**config.mk**
```make
export PLATFORM = ihp-sg13g2
export DESIGN_NAME = xrv1_mem_arb
export DESIGN_NICKNAME = d
export VERILOG_FILES = /design/src/rtl/xrv1_mem_arb_pkg.sv /design/src/rtl/xrv1_owner_fifo.sv /design/src/rtl/xrv1_mem_arb.sv
export SDC_FILE = /design/constraint.sdc
export NUM_CORES = 1
export LEC_CHECK = 0
export BUFFER_PORTS_ARGS = -buffer_cell sg13g2_buf_2
export CORE_MARGIN = 20
export CORE_UTILIZATION = 31
export DETAILED_ROUTE_END_ITERATION = 10
export HOLD_SLACK_MARGIN = 0.05
export PLACE_DENSITY = 0.82
export SETUP_SLACK_MARGIN = 0.02
export SLEW_MARGIN = 20
export SYNTH_ARGS = -nofsm -noshare
export SYNTH_HDL_FRONTEND = slang
export SYNTH_SLANG_ARGS = --single-unit
```
**constraint.sdc**
```tcl
create_clock -name clk_i -period 1.42 [get_ports clk_i]
set_clock_uncertainty 0.15 [all_clocks]
set_input_delay 0 -clock clk_i [delete_from_list [all_inputs] [get_ports clk_i]]
set_output_delay 0 -clock clk_i [all_outputs]
set_load 0.02 [all_outputs]
```
**src/rtl/xrv1_mem_arb_pkg.sv**
```systemverilog
// Shared types and constants for the XRV1 memory arbiter.
// The owner id travels through the in-order response queue.
package xrv1_mem_arb_pkg;

  localparam int MEM_ADDR_W = 32;
  localparam int MEM_DATA_W = 32;

  typedef enum logic {
    OWNER_IMEM = 1'b0,
    OWNER_DMEM = 1'b1
  } owner_e;

endpackage

```
**src/rtl/xrv1_owner_fifo.sv**
```systemverilog
// In-order queue of request owners; the head steers each returning response.
// Wrap-around pointers plus an occupancy count give exact full/empty.
module xrv1_owner_fifo
  import xrv1_mem_arb_pkg::*;
#(
  parameter int DEPTH = 2
) (
  input  logic   clk_i,
  input  logic   rst_ni,
  input  logic   push_i,
  input  owner_e push_id_i,
  input  logic   pop_i,
  output owner_e head_o,
  output logic   full_o,
  output logic   empty_o
);

  localparam int PTR_W = (DEPTH > 1) ? $clog2(DEPTH) : 1;
  localparam int CNT_W = $clog2(DEPTH + 1);
  localparam logic [PTR_W-1:0] LAST_PTR = PTR_W'(DEPTH - 1);
  localparam logic [CNT_W-1:0] FULL_CNT = CNT_W'(DEPTH);

  owner_e           slot_r [DEPTH];
  logic [PTR_W-1:0] wr_ptr_r;
  logic [PTR_W-1:0] rd_ptr_r;
  logic [CNT_W-1:0] count_r;
  logic             push_s;
  logic             pop_s;

  function automatic logic [PTR_W-1:0] next_ptr(input logic [PTR_W-1:0] ptr);
    return (ptr == LAST_PTR) ? {PTR_W{1'b0}} : ptr + {{(PTR_W-1){1'b0}}, 1'b1};
  endfunction

  assign full_o  = (count_r == FULL_CNT);
  assign empty_o = (count_r == {CNT_W{1'b0}});
  assign push_s  = push_i & ~full_o;
  assign pop_s   = pop_i & ~empty_o;
  assign head_o  = slot_r[rd_ptr_r];

  // Storage, pointers and occupancy
  always_ff @(posedge clk_i or negedge rst_ni) begin
    if (!rst_ni) begin
      for (int i = 0; i < DEPTH; i++) slot_r[i] <= OWNER_IMEM;
      wr_ptr_r <= {PTR_W{1'b0}};
      rd_ptr_r <= {PTR_W{1'b0}};
      count_r  <= {CNT_W{1'b0}};
    end else begin
      if (push_s) begin
        slot_r[wr_ptr_r] <= push_id_i;
        wr_ptr_r         <= next_ptr(wr_ptr_r);
      end
      if (pop_s) rd_ptr_r <= next_ptr(rd_ptr_r);
      case ({push_s, pop_s})
        2'b10:   count_r <= count_r + {{(CNT_W-1){1'b0}}, 1'b1};
        2'b01:   count_r <= count_r - {{(CNT_W-1){1'b0}}, 1'b1};
        default: count_r <= count_r;
      endcase
    end
  end

endmodule

```
**src/rtl/xrv1_mem_arb.sv**
```systemverilog
// Shares one memory port between the XRV1 fetch and data ports with zero added
// latency: dmem priority with bounded fetch starvation, stall lock, in-order routing.
module xrv1_mem_arb
  import xrv1_mem_arb_pkg::*;
#(
  parameter int MAX_OUTSTANDING = 2,
  parameter int STARVE_LIMIT    = 4
) (
  input  logic                  clk_i,
  input  logic                  rst_ni,
  input  logic                  imem_req_vld_i,
  output logic                  imem_req_rdy_o,
  input  logic [MEM_ADDR_W-1:0] imem_req_addr_i,
  output logic                  imem_resp_vld_o,
  output logic [MEM_DATA_W-1:0] imem_resp_data_o,
  input  logic                  dmem_req_vld_i,
  output logic                  dmem_req_rdy_o,
  input  logic [MEM_ADDR_W-1:0] dmem_req_addr_i,
  input  logic                  dmem_req_w_en_i,
  input  logic [3:0]            dmem_req_w_be_i,
  input  logic [MEM_DATA_W-1:0] dmem_req_w_data_i,
  output logic                  dmem_resp_vld_o,
  output logic [MEM_DATA_W-1:0] dmem_resp_r_data_o,
  output logic                  dmem_resp_err_o,
  output logic                  mem_req_vld_o,
  input  logic                  mem_req_rdy_i,
  output logic [MEM_ADDR_W-1:0] mem_req_addr_o,
  output logic                  mem_req_w_en_o,
  output logic [3:0]            mem_req_w_be_o,
  output logic [MEM_DATA_W-1:0] mem_req_w_data_o,
  input  logic                  mem_resp_vld_i,
  input  logic [MEM_DATA_W-1:0] mem_resp_r_data_i,
  input  logic                  mem_resp_err_i,
  output logic                  spurious_resp_o
);

  localparam int STARVE_W = (STARVE_LIMIT > 0) ? $clog2(STARVE_LIMIT + 1) : 1;
  localparam logic [STARVE_W-1:0] STARVE_MAX = STARVE_W'(STARVE_LIMIT);

  logic                lock_r;
  owner_e              lock_src_r;
  logic [STARVE_W-1:0] starve_cnt_r;
  logic                spurious_r;
  owner_e              grant_s;
  logic                grant_vld_s;
  logic                starved_s;
  logic                accept_s;
  logic                fifo_full_s;
  logic                fifo_empty_s;
  owner_e              head_s;
  logic                resp_hit_s;

  // With STARVE_LIMIT=0 imem never gets the priority grant
  assign starved_s = (STARVE_LIMIT != 0) && (starve_cnt_r == STARVE_MAX);

  // Grant selection: a stalled request keeps its source until accepted
  always_comb begin
    grant_s = OWNER_IMEM;
    if (lock_r) begin
      grant_s = lock_src_r;
    end else if (imem_req_vld_i && dmem_req_vld_i) begin
      grant_s = starved_s ? OWNER_IMEM : OWNER_DMEM;
    end else if (dmem_req_vld_i) begin
      grant_s = OWNER_DMEM;
    end else begin
      grant_s = OWNER_IMEM;
    end
  end

  // Request field mux; a fetch never writes
  always_comb begin
    grant_vld_s      = 1'b0;
    mem_req_addr_o   = imem_req_addr_i;
    mem_req_w_en_o   = 1'b0;
    mem_req_w_be_o   = 4'b0000;
    mem_req_w_data_o = {MEM_DATA_W{1'b0}};
    case (grant_s)
      OWNER_DMEM: begin
        grant_vld_s      = dmem_req_vld_i;
        mem_req_addr_o   = dmem_req_addr_i;
        mem_req_w_en_o   = dmem_req_w_en_i;
        mem_req_w_be_o   = dmem_req_w_be_i;
        mem_req_w_data_o = dmem_req_w_data_i;
      end
      OWNER_IMEM: grant_vld_s = imem_req_vld_i;
      default:    grant_vld_s = 1'b0;
    endcase
  end

  // Full blocks issue even when a pop coincides, keeping mem_resp_vld_i off this path
  assign mem_req_vld_o  = grant_vld_s & ~fifo_full_s;
  assign accept_s       = mem_req_vld_o & mem_req_rdy_i;
  assign imem_req_rdy_o = accept_s & (grant_s == OWNER_IMEM);
  assign dmem_req_rdy_o = accept_s & (grant_s == OWNER_DMEM);

  xrv1_owner_fifo #(
    .DEPTH(MAX_OUTSTANDING)
  ) u_owner_fifo (
    .clk_i     (clk_i),
    .rst_ni    (rst_ni),
    .push_i    (accept_s),
    .push_id_i (grant_s),
    .pop_i     (mem_resp_vld_i),
    .head_o    (head_s),
    .full_o    (fifo_full_s),
    .empty_o   (fifo_empty_s)
  );

  assign resp_hit_s         = mem_resp_vld_i & ~fifo_empty_s;
  assign imem_resp_vld_o    = resp_hit_s & (head_s == OWNER_IMEM);
  assign dmem_resp_vld_o    = resp_hit_s & (head_s == OWNER_DMEM);
  assign imem_resp_data_o   = mem_resp_r_data_i;
  assign dmem_resp_r_data_o = mem_resp_r_data_i;
  assign dmem_resp_err_o    = mem_resp_err_i;
  assign spurious_resp_o    = spurious_r;

  // Lock, starvation counter and sticky spurious-response flag
  always_ff @(posedge clk_i or negedge rst_ni) begin
    if (!rst_ni) begin
      lock_r       <= 1'b0;
      lock_src_r   <= OWNER_IMEM;
      starve_cnt_r <= {STARVE_W{1'b0}};
      spurious_r   <= 1'b0;
    end else begin
      if (accept_s) begin
        lock_r <= 1'b0;
      end else if (mem_req_vld_o) begin
        lock_r     <= 1'b1;
        lock_src_r <= grant_s;
      end
      if (accept_s && grant_s == OWNER_IMEM) begin
        starve_cnt_r <= {STARVE_W{1'b0}};
      end else if (accept_s && imem_req_vld_i && starve_cnt_r != STARVE_MAX) begin
        starve_cnt_r <= starve_cnt_r + {{(STARVE_W-1){1'b0}}, 1'b1};
      end
      if (mem_resp_vld_i && fifo_empty_s) spurious_r <= 1'b1;
    end
  end

endmodule

```
== After elaboration in Yosys (flattened, before gate mapping) ==
Index checks and enable logic that the tools add are counted.
Storage, ports and cells
  bits in registers: 12
  logic and storage cells: 70
  bits of input ports: 140
Operators by class
  bitwise logic cells: 15
  add/subtract/negate cells: 5
  mux-type cells: 22
  reduce and logical (&&, ||, !) cells: 11
  magnitude comparators: 3
  equality and inequality tests: 5
Operators with widths (number)
  $mux W32: 2
  $mux W1: 13
  $and A1 B1 Y1: 8
  $logic_and A1 B1 Y1: 6
  $mux W3: 2
  $reduce_bool A2 Y1: 3
  $not A1 Y1: 5
  $eq A2 B2 Y1 const B: 2
  $ge A2 B2 Y1 const B: 2
  $mux W4: 1
  $not A1 Y2: 2
  $pmux W2 S2: 1
  $add A3 B1 Y3 const B: 1
  $eq A3 B3 Y1 const B: 1
  $ne A3 B3 Y1 const B: 1
  $add A1 B1 Y1 const B: 2
  $add A2 B1 Y2 const B: 1
  $bwmux W2: 1
  $eq A2 B1 Y1 const B: 1
  $logic_not A2 Y1: 1
  $lt A2 B1 Y1 const B: 1
  $pmux W1 S2: 1
  $reduce_and A2 Y1: 1
  $sub A2 B1 Y2 const B: 1
  $demux W1 S1: 1

== Depth between registers and ports, before layout ==
Gate-level depths: netlist of the first run.
  word-level depth: 12
  depth in mapped cells: 7
  depth with buffers taken out: 5

== Cells and area by module ==
Synthesis of the first run repeated with hierarchy kept, for this count alone.
Unflattened totals
  cell total of the unflattened synthesis: 219
  area total of the unflattened synthesis: 2796.0 um^2
Modules (own cells, without submodules)
  xrv1_mem_arb: area each 2251.7 um^2, instances 1, cells an instance 190
  xrv1_owner_fifo: area each 544.3 um^2, instances 1, cells an instance 29

== Least setup slack after synthesis of the first run ==
OpenSTA, ideal clock, no wires.
  path kind: reg2reg
  from: register lock_src_r
  to: register lock_src_r
  stages on the path, launching flop included: 6
  setup time: 122 ps
  period minus slack after synthesis: 1255 ps
  data required time: 1148 ps
  data arrival time: 983 ps
  path slack: 165 ps
  cell sequence: dfrbpq_1 -> nand2b_1 -> a21oi_2 -> nor3_1 -> nor2b_1 -> mux2_1
Between the ends
  word-level cells in the longest chain between the ends: 7
Ends and longest elaborated chain
  start, declared: line xrv1_mem_arb.sv:41  | owner_e lock_src_r;
  start signal, assigned: line xrv1_mem_arb.sv:129  | lock_src_r <= grant_s;
  $mux W1 (*): line xrv1_mem_arb.sv:59  | if (lock_r) begin
  $not A1 Y1: line xrv1_mem_arb.sv:77  | case (grant_s)
  $pmux W1 S2 (*): line xrv1_mem_arb.sv:77
  $and A1 B1 Y1 (*): line xrv1_mem_arb.sv:91  | assign mem_req_vld_o = grant_vld_s & ~fifo_full_s;
  net mem_req_vld_o: line xrv1_mem_arb.sv:25  | output logic mem_req_vld_o,
  $and A1 B1 Y1: line xrv1_mem_arb.sv:92  | assign accept_s = mem_req_vld_o & mem_req_rdy_i;
  $not A1 Y1 (no line)
  $reduce_and A2 Y1 (no line) (*)
Mark *: on every way through the listed nets, which the timed path passes. The rest lies on a longest branch.
A chain may end at the register's enable or synchronous reset.

== Final worst setup path of the first run ==
  from: register starve_cnt_r[1]
  to: output port mem_req_addr_o[10]
Between the ends
  word-level cells in the longest chain between the ends: 5
Ends and longest elaborated chain
  start, declared: line xrv1_mem_arb.sv:42  | logic [STARVE_W-1:0] starve_cnt_r;
  start signal, assigned: line xrv1_mem_arb.sv:122  | starve_cnt_r <= {STARVE_W{1'b0}};
  start signal, assigned: line xrv1_mem_arb.sv:132  | starve_cnt_r <= {STARVE_W{1'b0}};
  start signal, assigned: line xrv1_mem_arb.sv:134  | starve_cnt_r <= starve_cnt_r + {{(STARVE_W-1){1'b0}}, 1'b1};
  $eq A3 B3 Y1: line xrv1_mem_arb.sv:54  | assign starved_s = (STARVE_LIMIT != 0) && (starve_cnt_r == STARVE_MAX);
  $mux W1: line xrv1_mem_arb.sv:62  | grant_s = starved_s ? OWNER_IMEM : OWNER_DMEM;
  $mux W1: line xrv1_mem_arb.sv:61  | end else if (imem_req_vld_i && dmem_req_vld_i) begin
  $mux W1: line xrv1_mem_arb.sv:59
  $mux W32: line xrv1_mem_arb.sv:77
  end, declared: line xrv1_mem_arb.sv:27  | output logic [MEM_ADDR_W-1:0] mem_req_addr_o,
Every way passes these cells.

==> impl_metrics.tcl, run 1 <==
set metrics [dict create \
    synth-seq-cells 12 \
    maxCapViolCount 0 \
    seqCellArea_um2 589.7 \
    slew_headroom 0.9093 \
    fanout_violations 0 \
    drt-total-wl_um 12820 \
    r2r_start "u_owner_fifo.count_r[1]" \
    cp.required_ns 1.27 \
    hp-class "input port to output pin" \
    report.final.slew_viol_count 0 \
    start_util 0.3339 \
    leakagePower_uw 0.2557 \
    hold_slack_ns 0.05974 \
    setup_viol 0 \
    numCtsBuffers 3 \
    fin_crit_sh 0.9532 \
    cts_tree "done" \
    initialDrtViolationCount 74 \
    fill_cells 435 \
    crit_chain "nand2b_2 > nor3_2 > o21ai_1 > buf_4 > buf_8 > mux2_1 > buf_2" \
    critPathCaptureType "output pin" \
    clock_latency_ns 0.17 \
    clk_path_buf_depth 2 \
    wl_per_cell_um 33.38 \
    r2r_end "u_owner_fifo.slot_r[1]" \
    synth-warning-count 1 \
    grt_start_max_net_pins 9 \
    hold_viol_final 0 \
    wl_metal3_um 5475 \
    ir_drop_mv 6.690 \
    outcome "finished, final reports clean" \
    grt_pass1_vias 1990 \
    root_buffer "buf_4" \
    clk_pin_slew_ns 0.05 \
    core_area_um2 8054 \
    top_layer "Metal4" \
    io_pins 280 \
    fin_area_um2 4759 \
    nWellTaps 0 \
    fin_crit_ns 1.354 \
    p_sw_uw 1422 \
    max_stage_delay_ns 0.20 \
    powerDensity_nw_per_um2 744.2 \
    netlist_instances 213 \
    netlist_area_um2 2689 \
    gr-total-overflow 0 \
    vias_per_cell 5.122 \
    wl_metal4_um 220 \
    numClockSinks 12 \
    worstMarginPinSlew_ns 0.2274 \
    vias 1967 \
    worstPathMaxFanout 8 \
    tns_ns 0 \
    antenna_cells 0 \
    track_usage 0.09068 \
    crit_slowest_cell "dfrbpq_2" \
    drc 0 \
    multiInputGateArea_um2 1488 \
    setup.worst_path.class "flip-flop to output pin" \
    syn-num-nets 353 \
    htree_levels 1 \
    dp_hpwl_um 8991 \
    startpoint_type "flip-flop" \
    rsz0062_at_grt "no" \
    dieHeight_um 133.1 \
    intPower_uw 2119 \
    wl_metal2_um 7121 \
    share_comb_of_total_power 0.749 \
    layout.nets 526 \
    cp-startpoint "starve_cnt_r[1]" \
    grt_pass1_wl_um 16800 \
    core.rowCount 23 \
    synth_seq_area_share 0.2186 \
    worstPathArrival_ns 1.20 \
    reg2reg_depth 5 \
    crit_end "mem_req_addr_o[10]" \
    p_sw_frac 0.4016 \
    clockPowerShare 0.043 \
    syn_area_per_cell_um2 12.62 \
    port_buffers 181 \
    drive_gt1_frac 0.5391 \
    areaGrowthSynthToFinish_pct 76.99 \
    antenna_found_initial 0 \
    seq_power_share 0.208 \
    dpl-instance-area_um2 3848 \
    synth.distinct_cells 25 \
    die_w_um 133.1 \
    fmax_ghz 0.7388 \
    ant_nets 0 \
    reg2reg_slack_ns 0.19 \
    place.gp.congestion 0.6067 \
    dr.pass1.iters 4 \
    die-area_um2 17720 \
]
[worst max-delay path, delay by kind of cell (launching register included)]
family	cells	cell delay [ns]
flip-flops	1	0.20
buffers and inverters	3	0.38
AO/OA/AOI/OAI	1	0.15
multiplexers	1	0.17
AND/OR/NAND/NOR	2	0.13
[flip-flops by register name, indices dropped and copies added (netlist names)]
signal	count
u_owner_fifo.count_r	2
u_owner_fifo.slot_r	2
starve_cnt_r	3
u_owner_fifo.wr_ptr_r	1
lock_src_r	1
spurious_resp_o	1
u_owner_fifo.rd_ptr_r	1
lock_r	1
[worst min path at each step]
stage / start / endpoint / slack [ns] / cells past startpoint
2_1_floorplan: mem_resp_vld_i / u_owner_fifo.count_r[1] / -0.07 / 1
3_3_place_gp: mem_resp_r_data_i[19] / dmem_resp_r_data_o[19] / -0.15 / 0
3_5_place_dp: mem_resp_r_data_i[19] / dmem_resp_r_data_o[19] / -0.15 / 0
4_1_cts: dmem_req_w_data_i[14] / mem_req_w_data_o[14] / 0.06 / 3
5_1_grt: dmem_req_w_data_i[6] / mem_req_w_data_o[6] / 0.07 / 3
6_report: dmem_req_w_data_i[6] / mem_req_w_data_o[6] / 0.06 / 3
[layout make-up]
type,count,area share
clock buffers,3,0.009150
inverters,2,0.002287
multi-input cells,124,0.3126
flip-flops and latches,12,0.1239
repair buffers,243,0.5520
[placed cells by master (no fill, tap or decap), types with 3 or more instances in the layout]
cell and n:
buf_2 180, dlygate4sd3_1 39, and2_1 37, mux2_1 36, dfrbpq_1 11, buf_1 10
nor2_1 9, buf_8 9, buf_4 8, o21ai_1 6, nand3_1 5, nand2_1 4
nor2b_1 4, a21oi_1 3, xnor2_1 3
[power by group through the flow]
| stage | logic (µW) | clock network [µW] | registers [µW] |
|---|---|---|---|
| final | 2650 | 152 | 738 |
| after global routing | 2800 | 162 | 747 |
| after CTS | 2360 | 151 | 732 |
| after detailed placement | 2190 | 0 | 737 |
| after global placement | 2150 | 0 | 731 |
| after floorplan | 1590 | 0 | 716 |
[logic make-up after synthesis]
group | after synthesis | synth area share
flops | 12 | 0.2186
simple gates | 74 | 0.2476
buf+inv | 77 | 0.2341
mux | 36 | 0.2429
xor+xnor | 3 | 0.01619
compound gates | 11 | 0.04049
[Yosys cell counts (all sizes together)]
cell type / n / share of area
buf: 75 / 0.23
and2: 39 / 0.13
mux2: 36 / 0.24
dfrbpq: 12 / 0.22
nor2: 11 / 0.032
o21ai: 6 / 0.020
nand2: 5 / 0.015
nand3: 5 / 0.017
nor2b: 5 / 0.018
a21oi: 4 / 0.016
nand2b: 3 / 0.010
xnor2: 3 / 0.016
inv: 2 / 0.0040
nand3b: 2 / 0.0094
nor3: 2 / 0.0067
a21o: 1 / 0.0047
nand4: 1 / 0.0040
or2: 1 / 0.0034
[layer usage]
layer | vias up | track usage
Metal1 | 977 | -
Metal2 | 943 | 0.2355
Metal3 | 47 | 0.1380
Metal4 | 0 | 0.001600
Metal5 | - | 0
[stage by stage]
stage / utilization / cells / worst slack (ns) / power, µW
final: 0.5909 / 384 / 0.06644 / 3542
after global routing: 0.5909 / 384 / 0.01185 / 3707
after CTS: 0.5645 / 380 / 0.01432 / 3244
after detailed placement: 0.4778 / 337 / 0.1236 / 2928
after global placement: 0.4778 / 337 / 0.1957 / 2884
after floorplan: - / 213 / 0.1653 / 2301
[what timing repair did]
item | 4_1_cts | 5_1_grt
hold endpoints to repair | 78 | 0
gates resized for setup | 6 | 27
hold buffers | 39 | 0
endpoints found under the setup margin | 42 | 56
setup buffers | 1 | 4
pin swaps | 0 | 1
Power figures use the tool's default switching activity.
==> inputs of run 2 (changes only) <==
Settings changed: CELL_PAD_IN_SITES_DETAIL_PLACEMENT set to 0, CELL_PAD_IN_SITES_GLOBAL_PLACEMENT set to 1, CORE_UTILIZATION 31 to 19, PLACE_DENSITY 0.82 to unset, PLACE_DENSITY_LB_ADDON set to 0.1.
==> run 2 against run 1 <==
  * Power rose by 1.9%
  * Register-to-register slack improved by 0.02 ns
  * Sequential share of layout area fell by 0.21 points
  * Sequential power barely moved
  * Sequential cell count did not move
  * Design area rose by 2.0%
  * Combinational power rose by 3%
  * Routed wire length fell by 7.6%
  * Non-clock buffer count fell by 2
  * Critical path type unchanged
  * Largest cell class unchanged
==> impl_metrics.tcl, run 2 (synthesized netlist as in run 1, its figures left out) <==
set metrics [dict create \
    clk_pin_slew_ns 0.04 \
    maxCapViolCount 0 \
    ant_nets 0 \
    start_util 0.2000 \
    vias_per_cell 4.518 \
    fmax_ghz 0.7468 \
    slew_headroom 0.9127 \
    intPower_uw 2216 \
    r2r_start "u_owner_fifo.count_r[1]" \
    numClockSinks 12 \
    cp-startpoint "starve_cnt_r[1]" \
    root_buffer "buf_4" \
    critPathCaptureType "output pin" \
    grtUsagemetal4 0.0003573 \
    die_w_um 159.0 \
    clk_path_buf_depth 2 \
    drt-total-wl_um 11850 \
    rsz0062_at_grt "yes" \
    grt_pass1_vias 1895 \
    die-area_um2 25270 \
    nWellTaps 0 \
    core.rowCount 30 \
    worstMarginPinSlew_ns 0.2190 \
    worstPathArrival_ns 1.19 \
    fanout_violations 0 \
    outcome "finished, final reports clean" \
    layout_commonest_cell "buf_2" \
    startpoint_type "flip-flop" \
    cts_tree "done" \
    vias 1726 \
    setup.worst_path.class "flip-flop to output pin" \
    fill_cells 871 \
    antenna_cells 0 \
    numCtsBuffers 3 \
    p_sw_frac 0.3860 \
    layout.nets 524 \
    setup_viol 0 \
    hp-start "dmem_req_w_be_i[1]" \
    dpl-instance-area_um2 3839 \
    fin_crit_ns 1.339 \
    reg.largest.list "starve_cnt_r x3, u_owner_fifo.count_r x2, u_owner_fifo.slot_r x2" \
    report.final.slew_viol_count 0 \
    use_metal3 0.08959 \
    hp-class "input port to output pin" \
    power_uw 3610 \
    clockPowerShare 0.040 \
    largest-register "starve_cnt_r" \
    htree_levels 1 \
    fin_crit_sh 0.9430 \
    gr-usage-metal2 0.1529 \
    ir_drop_mv 7.069 \
    clock_latency_ns 0.17 \
    drc 0 \
    grt_pass1_wl_um 15950 \
    dp_hpwl_um 8730 \
    worstPathMaxFanout 7 \
    gr-total-overflow 0 \
    dieHeight_um 159.0 \
    port_buffers 181 \
    antenna_found_initial 0 \
    leakagePower_uw 0.5858 \
    dr.pass1.iters 4 \
    core_area_um2 13440 \
    grt_start_max_net_pins 9 \
    top_usage_layer "Metal2" \
    final_cell_mix "buf_2 (176), and2_1 (39), dlygate4sd3_1 (39), mux2_1 (36), buf_8 (18)" \
    initialDrtViolationCount 47 \
    cp.required_ns 1.27 \
    io_pins 280 \
    wl_per_cell_um 31.01 \
    seq_power_share 0.204 \
    share_comb_of_total_power 0.756 \
    drive_gt1_frac 0.5419 \
    fin_area_um2 4855 \
    areaGrowthSynthToFinish_pct 80.57 \
    track_usage 0.05880 \
    powerDensity_nw_per_um2 743.6 \
    utilization 0.3611 \
    place.gp.congestion 0.6088 \
    hold_viol_final 0 \
    largest_reg_flops 3 \
    tns_ns 0 \
    p_sw_uw 1393 \
]
==> run 2: cell count changes in the layout (fill, tap and decap cells not counted) <==
cell,delta
and2_1,+2
and2_2,-2
buf_1,-4
buf_2,-4
buf_4,-3
buf_8,+9
dfrbpq_1,-1
dfrbpq_2,+1
nand2b_1,+1
nand2b_2,-1
==> run 2: repair_timing <==
action	in CTS	in global routing
hold buffers	39	0
gates resized for setup	7	35
setup buffers	1	4
endpoints found under the hold margin	80	0
endpoints found under the setup margin	42	55
pin swaps	0	9
==> run 2: layout make-up <==
type | count | area (µm²) | area share
inverter | 2 | 10.89 | 0.002242
clock buffer | 3 | 43.55 | 0.008969
sequential | 12 | 591.5 | 0.1218
multi-input combinational | 124 | 1479 | 0.3046
timing repair buffer | 241 | 2731 | 0.5624
==> run 2: critical path, cell delays in order (launching register included) <==
cell and delay, ns:
dfrbpq_2 0.19, nand2b_1 0.09, nor3_2 0.05, o21ai_1 0.13, buf_2 0.12, buf_8 0.09
buf_4 0.10, mux2_1 0.17, buf_8 0.09
==> run 2: metal layers <==
metal	part of all wire	routed length, µm	vias to the layer above
Metal1	-	-	971
Metal2	0.58	6888	745
Metal3	0.41	4908	10
Metal4	0.0041	48	0
Metal5	0	0	-
==> run 2: worst paths after layout <==
kind / to / slack (ns) / cells past startpoint
worst max register to register: u_owner_fifo.slot_r[1] / 0.21 / 5
worst min-delay path: mem_req_w_be_o[1] / 0.06 / 3
worst min register to register: spurious_resp_o / 0.13 / 1
min in group asynchronous: starve_cnt_r[2] / 0.28 / 2
max in group asynchronous: u_owner_fifo.slot_r[0] / 0.58 / 3
worst max-delay path: mem_req_addr_o[0] / 0.08 / 8
==> run 2: per-stage QoR <==
step | setup slack, ns | std cells | hold WS (ns)
after floorplan | 0.1653 | 213 | -0.06860
after global placement | 0.1485 | 336 | -0.1499
after detailed placement | 0.1471 | 336 | -0.1499
after CTS | 0.002462 | 379 | 0.06017
after global routing | 0.0001751 | 382 | 0.06266
final | 0.08100 | 382 | 0.05853
==> run 2: power groups by stage <==
stage | sequential, µW | combinational [µW] | clock [µW]
floorplan | 716 | 1590 | 0
global placement | 742 | 2200 | 0
detailed placement | 739 | 2180 | 0
CTS | 736 | 2350 | 153
global route | 749 | 2900 | 164
finish | 736 | 2730 | 145
==> inputs of run 3 (changes only) <==
--- a/config.mk
+++ b/config.mk
@@ -19,2 +19,3 @@
 export SYNTH_HDL_FRONTEND = slang
+export SYNTH_HIERARCHICAL = 1
 export SYNTH_SLANG_ARGS = --single-unit
--- a/constraint.sdc
+++ b/constraint.sdc
@@ -4,2 +4,2 @@
 set_output_delay 0 -clock clk_i [all_outputs]
-set_load 0.02 [all_outputs]
+set_load 0.05 [all_outputs]
==> run 3 against run 2 <==
  * The run now ends with setup timing unresolved
  * Non-clock buffer count rose by 22
  * Die area rose by 3.0%
  * Critical path depth rose by 1
  * Via count rose by 15%
==> impl_metrics.tcl, run 3 <==
set metrics [dict create \
    outcome "finished with violations" \
    violations "setup timing" \
    hp-start "dmem_req_w_data_i[10]" \
    io_pins 280 \
    reg2reg_slack_ns 0.02 \
    intPower_uw 3038 \
    largest-register "starve_cnt_r" \
    wl_metal4_um 142 \
    fin_ws_ns -0.02602 \
    numCtsBuffers 3 \
    worstPathArrival_ns 1.30 \
    htree_levels 1 \
    clock_latency_ns 0.17 \
    cp-startpoint "starve_cnt_r[1]" \
    syn_area_per_cell_um2 12.77 \
    setup.worst_path.class "flip-flop to output pin" \
    grt_start_max_net_pins 9 \
    critPathCaptureType "output pin" \
    report.final.slew_viol_count 0 \
    wl_per_cell_um 31.80 \
    ys_top_cells_by_count "buf_1 (65), and2_1 (39), mux2_1 (35)" \
    dr.pass1.iters 4 \
    instances_no_fill 411 \
    hold_depth 3 \
    p_sw_frac 0.4362 \
    setup_viol 32 \
    vias_per_cell 4.849 \
    reg.largest.list "starve_cnt_r x3, u_owner_fifo/count_r x2, u_owner_fifo/slot_r x2" \
    dp_hpwl_um 9194 \
    fin_area_um2 6027 \
    leakagePower_uw 0.5865 \
    nWellTaps 0 \
    worstMarginPinSlew_ns 0.4416 \
    worstPathMaxFanout 8 \
    syn-num-nets 359 \
    antenna_found_initial 0 \
    wl_metal2_um 8062 \
    synth.distinct_cells 25 \
    reg2reg_depth 13 \
    r2r_start "starve_cnt_r[1]" \
    drt-total-wl_um 13070 \
    grt_pass1_wl_um 17280 \
    synth-warning-count 4 \
    startpoint_type "flip-flop" \
    fill_cells 884 \
    clk_pin_slew_ns 0.04 \
    p_sw_uw 2351 \
    maxCapViolCount 0 \
    share_comb_of_total_power 0.839 \
    core.rowCount 31 \
    seq_power_share 0.134 \
    layout.nets 553 \
    powerDensity_nw_per_um2 894.2 \
    initialDrtViolationCount 85 \
    ant_nets 0 \
    synth_most_common_cell "buf_1" \
    wl_metal3_um 4864 \
    worst_hold_path.endpoint "mem_req_w_data_o[10]" \
    clockPowerShare 0.028 \
    fmax_ghz 0.6916 \
    track_usage 0.06121 \
    clk_path_buf_depth 2 \
    fanout_violations 0 \
    port_buffers 181 \
    synth_seq_area_share 0.2103 \
    gr-total-overflow 0 \
    final_cell_mix "buf_2 (119), buf_8 (71), dlygate4sd3_1 (40), mux2_1 (35), and2_1 (35)" \
    rsz0062_at_grt "yes" \
    die_w_um 161.3 \
    r2r_end "lock_src_r" \
    dpl-instance-area_um2 3968 \
    ys.flop_type "dfrbpq_1" \
    antenna_cells 0 \
    seqCellArea_um2 591.5 \
    dp_cells 348 \
    synth_top_area_cell "mux2_1" \
    cts_tree "done" \
    vias 1993 \
    pre_cts_ws_ns 0.04834 \
    layout_commonest_cell "buf_2" \
    synth_area_leaders "mux2_1 (23%), dfrbpq_1 (21%), buf_1 (17%)" \
    multiInputGateArea_um2 1531 \
    cp.required_ns 1.27 \
    die-area_um2 26020 \
    ir_drop_mv 12.91 \
    numClockSinks 12 \
    root_buffer "buf_4" \
    fin_crit_sh 1.018 \
    netlist_area_um2 2796 \
    place.gp.congestion 0.5980 \
    largest_reg_flops 3 \
    netlist_instances 219 \
    core_area_um2 14170 \
    power_uw 5389 \
    fin_crit_ns 1.446 \
    hold_viol_final 0 \
    drive_gt1_frac 0.5280 \
    areaGrowthSynthToFinish_pct 115.6 \
    dieHeight_um 161.3 \
    tns_ns -0.3972 \
    grt_pass1_vias 2050 \
    slew_headroom 0.8239 \
    synth_top_area_share 0.2271 \
    top_layer "Metal4" \
    start_util 0.1973 \
    synth-seq-cells 12 \
    drc 0 \
    hp-class "input port to output pin" \
]
[run 3: cell types whose count changed after synthesis, sizes merged, moves of 2 or more]
cell,change
nand3,+4
nand2b,+4
inv,+3
nor3,+2
nor2,-6
[run 3: routing by layer]
layer | up-vias | GRT usage
Metal2 | 925 | 0.1713
Metal3 | 22 | 0.08387
Metal5 | - | 0
Metal1 | 1046 | -
Metal4 | 0 | 0.0005259
[run 3: cell families (layout without fill, tap and decap cells)]
logic type / after synthesis / after routing / synth area share
muxes: 35 / 35 / 0.2271
xor gates and xnor gates: 2 / 2 / 0.01038
AOI/OAI and AO/OA: 12 / 12 / 0.04218
buffers and inverters: 79 / 271 / 0.2459
DFF: 12 / 12 / 0.2103
and+or+nand+nor: 79 / 79 / 0.2641
[run 3: final cells by class]
| class | count | share of cell area |
|---|---|---|
| multi-input cells | 128 | 0.2541 |
| repair buffers | 263 | 0.6361 |
| clock buffers | 3 | 0.007225 |
| flip-flops and latches | 12 | 0.09813 |
| inverters | 5 | 0.004515 |
[run 3: how the worst max path moves through the flow]
| stage | depth (start not counted) | slack [ns] | end |
|---|---|---|---|
| floorplan | 5 | 0.03 | u_owner_fifo/slot_r[1] |
| global placement | 7 | 0.08 | mem_req_addr_o[3] |
| detailed placement | 7 | 0.05 | mem_req_addr_o[2] |
| CTS | 8 | 0.01 | mem_req_addr_o[16] |
| global route | 9 | -0.11 | mem_req_addr_o[12] |
| finish | 9 | -0.03 | mem_req_addr_o[7] |
[run 3: worst max-delay path: stages (launching register included)]
cell and delay, ns:
dfrbpq_2 0.19, nand2b_1 0.08, o21ai_1 0.07, buf_1 0.08
o21ai_1 0.13, buf_2 0.14, buf_16 0.09, buf_16 0.07
mux2_1 0.18, buf_8 0.10
[run 3: power by group through the flow]
stage               clock network, µW  logic [µW]  registers (µW)
floorplan                           0        2420             728
global placement                    0        2930             728
detailed placement                  0        2910             726
CTS                               154        3800             719
global route                      168        4710             729
finish                            150        4520             721
[run 3: timing repair]
action	4_1_cts	5_1_grt
hold buffers	40	0
setup endpoints to repair	64	69
pin swaps	3	18
endpoints found under the hold margin	79	0
setup buffers	18	4
resized for setup	78	100
[run 3: stage by stage]
stage,utilization,hold WS [ns]
after global placement,0.2800,-0.1497
after detailed placement,0.2800,-0.1497
after floorplan,-,-0.05299
final,0.4252,0.07126
after global routing,0.4252,0.07832
after CTS,0.3740,0.07163
